==> src/rtl/idma_read_port_merge.sv <==
// idma_read_port_merge: routes beats from the read port serving the head burst
// into a byte-rotated output stage with per-byte handshake.
module idma_read_port_merge #(
  parameter int NumPorts      = 2,
  parameter int StrbWidth     = 4,
  parameter int NumAxInFlight = 2,
  parameter int LenWidth      = 8
) (
  input  logic                                       clk_i,
  input  logic                                       rst_i,
  input  logic [(NumPorts>1?$clog2(NumPorts):1)-1:0] ar_port_i,
  input  logic [LenWidth-1:0]                        ar_len_i,
  input  logic                                       ar_valid_i,
  output logic                                       ar_ready_o,
  input  logic [NumPorts*StrbWidth*8-1:0]            in_data_i,
  input  logic [NumPorts*StrbWidth-1:0]              in_strb_i,
  input  logic [NumPorts-1:0]                        in_last_i,
  input  logic [NumPorts-1:0]                        in_valid_i,
  output logic [NumPorts-1:0]                        in_ready_o,
  input  logic [$clog2(StrbWidth)-1:0]               shift_i,
  output logic [StrbWidth*8-1:0]                     out_data_o,
  output logic [StrbWidth-1:0]                       out_valid_o,
  input  logic [StrbWidth-1:0]                       out_ready_i,
  output logic                                       busy_o,
  output logic                                       err_o
);
  localparam int PW = NumPorts > 1 ? $clog2(NumPorts) : 1;
  localparam int DW = StrbWidth * 8;
  localparam int D  = NumAxInFlight;
  localparam int AW = D > 1 ? $clog2(D) : 1;
  localparam int CW = $clog2(D + 1);
  logic [PW-1:0]        port_q [D];
  logic [LenWidth-1:0]  len_q [D];
  logic [AW-1:0]        rd_ptr, wr_ptr, rd_nxt;
  logic [CW-1:0]        cnt_q;
  logic [LenWidth-1:0]  beat_cnt;
  logic [DW-1:0]        data_q, sel_data, rot_data;
  logic [StrbWidth-1:0] pend_q, sel_strb, rot_strb;
  logic [PW-1:0]        head_port;
  logic                 empty, full, push, pop, acc, load_ok, sel_last, err_q;

  function automatic logic [AW-1:0] inc(input logic [AW-1:0] p);
    return (p == AW'(D - 1)) ? '0 : p + 1'b1;
  endfunction

  assign empty      = cnt_q == '0;
  assign full       = cnt_q == CW'(D);
  assign push       = ar_valid_i & ~full;
  assign head_port  = port_q[rd_ptr];
  assign rd_nxt     = inc(rd_ptr);
  assign load_ok    = (pend_q & ~out_ready_i) == '0;
  assign acc        = |(in_valid_i & in_ready_o);
  assign pop        = acc & (beat_cnt == '0);
  assign ar_ready_o = ~full;
  assign out_data_o = data_q;
  assign out_valid_o = pend_q;
  assign busy_o     = ~empty | (pend_q != '0);
  assign err_o      = err_q;

  // a single-port instance serves every burst from port 0 whatever ar_port_i said
  always_comb begin
    in_ready_o = '0;
    sel_data   = '0;
    sel_strb   = '0;
    sel_last   = 1'b0;
    for (int p = 0; p < NumPorts; p++)
      if (NumPorts == 1 || int'(head_port) == p) begin
        in_ready_o[p] = ~empty & load_ok;
        sel_data      = in_data_i[p*DW +: DW];
        sel_strb      = in_strb_i[p*StrbWidth +: StrbWidth];
        sel_last      = in_last_i[p];
      end
  end

  always_comb begin
    rot_data = '0;
    rot_strb = '0;
    for (int b = 0; b < StrbWidth; b++) begin
      rot_data[b*8 +: 8] = sel_data[((b + int'(shift_i)) % StrbWidth)*8 +: 8];
      rot_strb[b]        = sel_strb[(b + int'(shift_i)) % StrbWidth];
    end
  end

  always_ff @(posedge clk_i)
    if (push) begin
      port_q[wr_ptr] <= ar_port_i;
      len_q[wr_ptr]  <= ar_len_i;
    end

  // on a pop the counter takes the next head's len; if the queue had one entry
  // that next head is the entry being pushed on this same edge
  always_ff @(posedge clk_i or posedge rst_i)
    if (rst_i) begin
      rd_ptr   <= '0;
      wr_ptr   <= '0;
      cnt_q    <= '0;
      beat_cnt <= '0;
      data_q   <= '0;
      pend_q   <= '0;
      err_q    <= 1'b0;
    end else begin
      if (push) wr_ptr <= inc(wr_ptr);
      if (pop) rd_ptr <= rd_nxt;
      cnt_q <= cnt_q + CW'(push) - CW'(pop);
      if (push & empty) beat_cnt <= ar_len_i;
      else if (acc) beat_cnt <= pop ? (cnt_q > CW'(1) ? len_q[rd_nxt] : push ? ar_len_i : '0) : beat_cnt - 1'b1;
      data_q <= acc ? rot_data : data_q;
      pend_q <= acc ? rot_strb : pend_q & ~out_ready_i;
      err_q  <= err_q | (acc & (sel_last != pop));
    end
endmodule

==> config.mk <==
export PLATFORM = ihp-sg13g2
export DESIGN_NAME = idma_read_port_merge
export DESIGN_NICKNAME = d
export VERILOG_FILES = /design/src/rtl/idma_read_port_merge.sv
export SDC_FILE = /design/constraint.sdc
export NUM_CORES = 1
export LEC_CHECK = 0
export BUFFER_PORTS_ARGS = -buffer_cell sg13g2_buf_2
export CORE_ASPECT_RATIO = 0.9
export CORE_UTILIZATION = 30
export DETAILED_ROUTE_END_ITERATION = 8
export GPL_TIMING_DRIVEN = 0
export HOLD_SLACK_MARGIN = 0.15
export PLACE_DENSITY = 0.58
export REMOVE_ABC_BUFFERS = 1
export SLEW_MARGIN = 20
export SYNTH_ARGS = -nofsm -noshare
export SYNTH_HDL_FRONTEND = slang
export SYNTH_SLANG_ARGS = --single-unit
==> constraint.sdc <==
create_clock -name clk_i -period 1.3 [get_ports clk_i]
set_input_delay 0.065 -clock clk_i [delete_from_list [all_inputs] [get_ports clk_i]]
set_output_delay 0.065 -clock clk_i [all_outputs]
set_load 0.02 [all_outputs]
==> ihp-sg13g2_excerpts/config.mk <==
# Some lines of ihp-sg13g2/config.mk
# The design's config.mk overrides what is set with ?=.
export DONT_USE_CELLS += \
sg13g2_lgcp_1 \
sg13g2_sighold \
sg13g2_slgcp_1 \
sg13g2_dfrbp_2
export IO_PLACER_V ?= Metal2
export IO_PLACER_H ?= Metal3
export CORE_MARGIN ?= 17.5
export PLACE_DENSITY ?= 0.65
export MIN_ROUTING_LAYER    ?= Metal2
export MAX_ROUTING_LAYER    ?= Metal5
==> ihp-sg13g2_excerpts/tech.lef <==
# Some lines of ihp-sg13g2/lef/sg13g2_tech.lef
LAYER Metal2
  TYPE ROUTING ;
  DIRECTION VERTICAL ;
  PITCH 0.48 ;
  WIDTH 0.20 ;
END Metal2
LAYER Metal3
  TYPE ROUTING ;
  DIRECTION HORIZONTAL ;
  PITCH 0.42 ;
  WIDTH 0.20 ;
END Metal3
LAYER Metal4
  TYPE ROUTING ;
  DIRECTION VERTICAL ;
  PITCH 0.48 ;
  WIDTH 0.20 ;
END Metal4
LAYER Metal5
  TYPE ROUTING ;
  DIRECTION HORIZONTAL ;
  PITCH 0.42 ;
  WIDTH 0.20 ;
END Metal5
# Some lines of ihp-sg13g2/lef/sg13g2_stdcell.lef
SITE CoreSite
  CLASS CORE ;
  SIZE 0.48 BY 3.78 ;
END CoreSite
==> ihp-sg13g2_excerpts/setRC.tcl <==
# Some lines of ihp-sg13g2/setRC.tcl
# Resistance in kohm and capacitance in pF, per um of wire. Final timing uses extracted values instead.
set_layer_rc -layer Metal2 -resistance 2.53519E-03 -capacitance 1.69121E-04
set_layer_rc -layer Metal3 -resistance 1.54329E-03 -capacitance 1.82832E-04
set_layer_rc -layer Metal4 -resistance 6.31424E-04 -capacitance 1.66454E-04
set_layer_rc -layer Metal5 -resistance 6.84051E-04 -capacitance 8.57431E-05
set_wire_rc -signal -resistance 2.07259E-03 -capacitance 1.73072E-04
set_wire_rc -clock -resistance 2.48603E-03 -capacitance 1.44812E-04
==> ihp-sg13g2_excerpts/cells.lib <==
/* Excerpt of the cell library that the flow read, with its values unchanged. It holds, for a
   selection of cell families, the type with the most total area after synthesis. Some cells of the
   worst setup path after layout are included. Delay tables are given for some arcs of that path,
   cut to the rows and columns near its slews and loads. Of an arc's conditions, only those that set
   its delay on the path are kept. Other cells, attributes and tables are omitted. */
/* ihp-sg13g2/lib/sg13g2_stdcell_typ_1p20V_25C.lib */
library (sg13g2_stdcell_typ_1p20V_25C) {
  delay_model : table_lookup;
  capacitive_load_unit (1,pf);
  leakage_power_unit : "1pW";
  time_unit : "1ns";
  voltage_unit : "1V";
  nom_temperature : 25;
  nom_voltage : 1.2;
  operating_conditions (sg13g2_stdcell_typ_1p20V_25C) {
    process : 1;
    temperature : 25;
    voltage : 1.2;
  }
  lu_table_template (TIMING_DELAY_7x7ds1) {
    variable_1 : input_net_transition;
    variable_2 : total_output_net_capacitance;
  }
  cell (sg13g2_a22oi_1) {
    area : 10.8486;
    cell_leakage_power : 138.865;
    pin (Y) {
      direction : "output";
      function : "!((A1*A2)+(B1*B2))";
    }
    pin (A1) {
      direction : "input";
      capacitance : 0.00310361;
    }
    pin (A2) {
      direction : "input";
      capacitance : 0.00309569;
    }
    pin (B1) {
      direction : "input";
      capacitance : 0.00303787;
    }
    pin (B2) {
      direction : "input";
      capacitance : 0.00301539;
    }
  }
  cell (sg13g2_buf_1) {
    area : 7.2576;
    cell_leakage_power : 110.317;
    pin (X) {
      direction : "output";
      function : "A";
    }
    pin (A) {
      direction : "input";
      capacitance : 0.00226339;
    }
  }
  cell (sg13g2_buf_8) {
    area : 23.5872;
    pin (X) {
      direction : "output";
      function : "A";
      timing () {
        related_pin : "A";
        timing_sense : positive_unate;
        timing_type : combinational;
        cell_rise (TIMING_DELAY_7x7ds1) {
          index_1 ("0.0186, 0.0966");
          index_2 ("0.001, 0.1872");
          values ( \
            "0.0558704, 0.128711", \
            "0.0936785, 0.167695" \
          );
        }
      }
    }
    pin (A) {
      direction : "input";
      capacitance : 0.00856578;
    }
  }
  cell (sg13g2_dfrbpq_1) {
    area : 48.9888;
    cell_leakage_power : 510.516;
    pin (Q) {
      direction : "output";
      function : "IQ";
    }
    pin (CLK) {
      direction : "input";
      capacitance : 0.00276968;
    }
    pin (D) {
      direction : "input";
      capacitance : 0.00141962;
    }
    pin (RESET_B) {
      direction : "input";
      capacitance : 0.00508666;
    }
    ff (IQ,IQN) {
      clear : "RESET_B'";
      clocked_on : "CLK";
      next_state : "D";
    }
  }
  cell (sg13g2_mux2_1) {
    area : 18.144;
    cell_leakage_power : 246.339;
    pin (X) {
      direction : "output";
      function : "(!S*A0)+(S*A1)";
      timing () {
        related_pin : "S";
        timing_sense : positive_unate;
        timing_type : combinational;
        when : "(!A0 * A1)";
        cell_fall (TIMING_DELAY_7x7ds1) {
          index_1 ("0.0186, 0.0966");
          index_2 ("0.001, 0.0234");
          values ( \
            "0.108231, 0.174103", \
            "0.13872, 0.20482" \
          );
        }
      }
    }
    pin (A0) {
      direction : "input";
      capacitance : 0.00278055;
    }
    pin (A1) {
      direction : "input";
      capacitance : 0.00288461;
    }
    pin (S) {
      direction : "input";
      capacitance : 0.00505031;
    }
  }
  cell (sg13g2_nand3_1) {
    area : 9.072;
    cell_leakage_power : 87.1848;
    pin (Y) {
      direction : "output";
      function : "!(A*B*C)";
      timing () {
        related_pin : "B";
        timing_sense : negative_unate;
        timing_type : combinational;
        cell_rise (TIMING_DELAY_7x7ds1) {
          index_1 ("0.0186, 0.0966");
          index_2 ("0.001, 0.0234");
          values ( \
            "0.0295372, 0.0930953", \
            "0.057047, 0.136423" \
          );
        }
      }
    }
    pin (A) {
      direction : "input";
      capacitance : 0.00287977;
    }
    pin (B) {
      direction : "input";
      capacitance : 0.00300949;
    }
    pin (C) {
      direction : "input";
      capacitance : 0.00297917;
    }
  }
  cell (sg13g2_nor3_2) {
    area : 16.3296;
    pin (Y) {
      direction : "output";
      function : "!(A+B+C)";
      timing () {
        related_pin : "A";
        timing_sense : negative_unate;
        timing_type : combinational;
        cell_rise (TIMING_DELAY_7x7ds1) {
          index_1 ("0.0186, 0.0966");
          index_2 ("0.001, 0.0468");
          values ( \
            "0.0698204, 0.274513", \
            "0.0948904, 0.301871" \
          );
        }
      }
    }
    pin (A) {
      direction : "input";
      capacitance : 0.00575969;
    }
    pin (B) {
      direction : "input";
      capacitance : 0.0057518;
    }
    pin (C) {
      direction : "input";
      capacitance : 0.00557185;
    }
  }
}
# Cells and area after synthesis, for the excerpt's cell types
[synth_cells_by_type]
columns = ["cell", "n", "total_area_um2"]
rows = [
  ["dfrbpq_1", 67, 3282.2],
  ["mux2_1", 133, 2413.2],
  ["nand3_1", 62, 562.5],
  ["buf_1", 16, 116.1],
  ["a22oi_1", 8, 86.8],
  ["buf_8", 3, 70.8],
  ["nor3_2", 1, 16.3],
  ["other types (25)", 122, 1193.9],
  ["all cells", 412, 7741.7],
]

# Slew, load and delay along the final worst setup path
# Extracted parasitics: loads include the wires, and delays are computed at the effective capacitance, not at the whole load.
[layout_path_start]
path_kind = "reg-to-reg"
launch_clock_arrival_ns = 0.2902
[layout_arcs]
columns = ["cell", "pins", "edge_in_out", "wire_delay_in_ns", "input_transition_ns", "load_cap_pF", "cell_delay_ns", "out_arrival_ns"]
rows = [
  ["dfrbpq_2", "CLK to Q", "rise to rise", 0.0000, 0.0282, 0.0186, 0.1995, 0.4897],
  ["mux2_2", "S to X", "rise to fall", 0.0004, 0.0502, 0.0172, 0.2012, 0.6913],
  ["buf_8", "A to X", "fall to fall", 0.0002, 0.0562, 0.0308, 0.0915, 0.7831],
  ["mux2_1", "S to X", "fall to fall", 0.0002, 0.0276, 0.0118, 0.1435, 0.9268],
  ["nor3_2", "A to Y", "fall to rise", 0.0002, 0.0591, 0.0150, 0.1458, 1.0727],
  ["buf_1", "A to X", "rise to rise", 0.0001, 0.1280, 0.0105, 0.1195, 1.1923],
  ["buf_8", "A to X", "rise to rise", 0.0001, 0.0536, 0.0513, 0.0920, 1.2845],
  ["buf_16", "A to X", "rise to rise", 0.0010, 0.0387, 0.0492, 0.0752, 1.3606],
  ["buf_4", "A to X", "rise to rise", 0.0004, 0.0264, 0.0308, 0.0992, 1.4602],
  ["nand3_1", "A to Y", "rise to fall", 0.0002, 0.0460, 0.0052, 0.0792, 1.5396],
  ["nand3_1", "B to Y", "fall to rise", 0.0000, 0.0733, 0.0030, 0.0556, 1.5952],
]
[layout_capture]
t_arrival_ns = 1.5952
required_time_ns = 1.4720
slack_ns = -0.1232

==> metrics.txt <==
status complete, but fails checks; failing checks fanout limit, setup timing; final hold vios 0; number of library cell types mapped by synthesis 32; final global-route overflow total 0; port bufs between 100 and 150; Worst Setup End Kind register; Crit path max-delay family buffers and inverters; cell with the most instances after synthesis mux2_1; max-fanout violation count 1; Worst VDD drop 0.0187 V; post-synthesis instance area slightly below 8000 um^2; Final Cell Area 11,500 um^2; Sequential Power Share 33.2%; final worst path period share 109%; dpl cell area 9090 um^2; area of the core 24,900 um^2; Hold Crit Start ar_valid_i; all-layer global routing usage 7.28%; Worst Skew 0.00487 ns; first-pass iteration count of the detailed router 4; largest net degree at the start of global routing 17; number of max-cap violations 0; final net count 753; I/O pin count 135; via count roughly 4,000; Finish-stage setup viols 47; Worst Path Arrival between 1.5 and 2 ns; cell count after synthesis 412; worst path required time 1.47 ns; worst slew pin tran 0.281 ns; Slew headroom 88.8%; reg2reg end out_data_o[24]$_DFFE_PP0P_; predominant post-synthesis flop cell dfrbpq_1; FF-to-FF Start rd_ptr$_DFFE_PP0P_; most area-consuming cells after synthesis dfrbpq_1 (42%), mux2_1 (31%), nand3_1 (7.3%); vias per std cell 5.94; Max stage delay cell, worst path dfrbpq_2; H-tree depth 4; worst path cell trace mux2_2 > buf_8 > mux2_1 > nor3_2 > buf_1 > buf_8 > buf_16 > buf_4 > nand3_1 > nand3_1; initial antenna violation count 0; worst r2r path cells 10; final WL roughly 21 mm; switching power around 3.8 mW; Worst Setup Slack, final -0.123 ns; Rows 39; Worst R2R Setup Slack -0.12 ns; CTS max path bufs 2; Num CTS Buffers 17; vias in the first global route roughly 4,200; DR iter-0 viols 176; Worst Hold Class in -> reg; dpl hpwl roughly 16 mm; critical path launch point type register; Max Clk Rate 0.703 GHz; post-DR wirelength/cell 31.4 um; Post-Place Worst Slack -1.26 ns; initial core utilization 31.1%; fraction of layout cells with a size suffix above 1 31.5%; Period minus WS final around 1.4 ns; ANT nets after route 0; DIE AREA 38,300 um^2; Largest stage delay, worst path 0.20 ns; Synth Register Bits 67; clk sink count 67; Reg clk slew, reported paths 0.03 ns; Hold Crit Depth 4; Net Sw Frac 27.7%; max-slew violation count 0; post-synth top area share 42.4%; critical path buffer and inverter count 5; root buffer cell buf_8; warnings from Yosys 1; critical path peak fanout 8; P per Cell Area 1200 nW/um^2; # DRC 0; post-synthesis sequential area ratio 42.4%; area leader, netlist dfrbpq_1; clock power share between 10% and 20%; P_int 10.0 mW; CTS tree done; Die Y 187 um; top post-synthesis cells by count mux2_1 (133), dfrbpq_1 (67), nand3_1 (62); Worst-Skew Late Latency between 0.2 and 0.3 ns; unrepaired setup endpoints after global routing true; WHS Endpoint cnt_q[1]$_DFF_PP0_; Avg Cell Area, Syn 18.8 um^2; global-route wire length before repair approximately 31 mm; Die W ~200 um; Tapcells 0; worst setup path class reg -> reg; LEAKAGE about 950 nW; ANT cells 0; Layout area overhead 48.3%; combinational share of power 47.5%; RePlAce Congestion 0.618
kinds of logic after synthesis:
| family | after synthesis | share of synthesized area (%) |
|---|---|---|
| and+or+nand+nor | 139 | 16.5 |
| muxes | 133 | 31.2 |
| DFF | 67 | 42.4 |
| buffers and inverters | 39 | 4.87 |
| AOI/OAI and AO/OA | 27 | 3.82 |
| xor gates and xnor gates | 6 | 1.12 |
| other | 1 | 0.0937 |
cells in the final DEF (no fill, tap or decap), drive strengths merged, types with 6 or more instances in the layout:
| master | count |
|---|---|
| a22oi | 8 |
| inv | 18 |
| buf | 245 |
| dlygate4sd3 | 17 |
| nand2 | 29 |
| a21oi | 6 |
| mux2 | 133 |
| tiehi | 18 |
| dfrbpq | 67 |
| nor2 | 10 |
| nand3 | 62 |
through the flow:
stage	instances	total power [mW]	setup TNS, ns	utilization, %	hold slack [ns]
6_report	670	13.8	-3.76	46.1	0.191
5_1_grt	670	14.5	-7.21	46.1	0.214
3_5_place_dp	579	9.12	-44.69	36.5	0.274
3_3_place_gp	529	8.91	-140.23	35.1	0.274
2_1_floorplan	395	7.66	-77.90	-	0.184
4_1_cts	648	13.2	-4.49	44.2	0.161
per-layer routing:
layer	vias to the layer above	GRT usage (%)	wire length, um	share of wire [%]
Metal1	2037	-	-	-
Metal2	1873	17.9	11300	54
Metal3	67	11.8	9310	44
Metal4	0	0.0458	441	2.1
Metal5	-	0	0	0
worst max path at each step:
stage	start	endpoint	slack [ns]	cells past startpoint
after CTS	rd_ptr$_DFFE_PP0P_	cnt_q[1]$_DFF_PP0_	-0.18	10
final	rd_ptr$_DFFE_PP0P_	out_data_o[24]$_DFFE_PP0P_	-0.12	10
after global placement	rd_ptr$_DFFE_PP0P_	cnt_q[0]$_DFF_PP0_	-2.69	5
after global routing	rd_ptr$_DFFE_PP0P_	cnt_q[1]$_DFF_PP0_	-0.21	9
after floorplan	rd_ptr$_DFFE_PP0P_	cnt_q[1]$_DFF_PP0_	-1.75	5
after detailed placement	rd_ptr$_DFFE_PP0P_	cnt_q[1]$_DFF_PP0_	-1.26	10
timing repair:
action,4_1_cts,5_1_grt
setup buffers,23,25
gates resized for setup,87,36
setup endpoints to repair,64,65
pin swaps,24,14
hold buffers,17,0
endpoints found under the hold margin,33,0
power by group through the flow:
| stage | sequential [mW] | clock [mW] | combinational, mW |
|---|---|---|---|
| after floorplan | 4.81 | 0 | 2.85 |
| after global placement | 4.63 | 0 | 4.28 |
| after detailed placement | 4.60 | 0 | 4.52 |
| after CTS | 4.58 | 2.71 | 5.91 |
| after global routing | 4.68 | 2.81 | 7.01 |
| final | 4.59 | 2.67 | 6.57 |
worst min-delay path: stages:
cell and delay [ns]:
buf_2 0.08, nand3b_1 0.06, nor2_1 0.04, or4_1 0.19
area by class of cell:
type / count / area (um^2)
Clock buffer: 17 / 749
Timing Repair Buffer: 245 / 3090
Inverter: 5 / 27.2
Clock inverter: 13 / 70.8
Fill cell: 1441 / 13400
Sequential cell: 67 / 3290
Tie cell: 18 / 131
Multi-Input combinational cell: 305 / 4130
flip-flops by register name, indices dropped and copies added (netlist names):
register	flops
rd_ptr	1
beat_cnt	8
out_valid_o	4
err_o	1
len_q	16
port_q	2
wr_ptr	1
out_data_o	32
cnt_q	2
(Power assumes the default switching activity.)
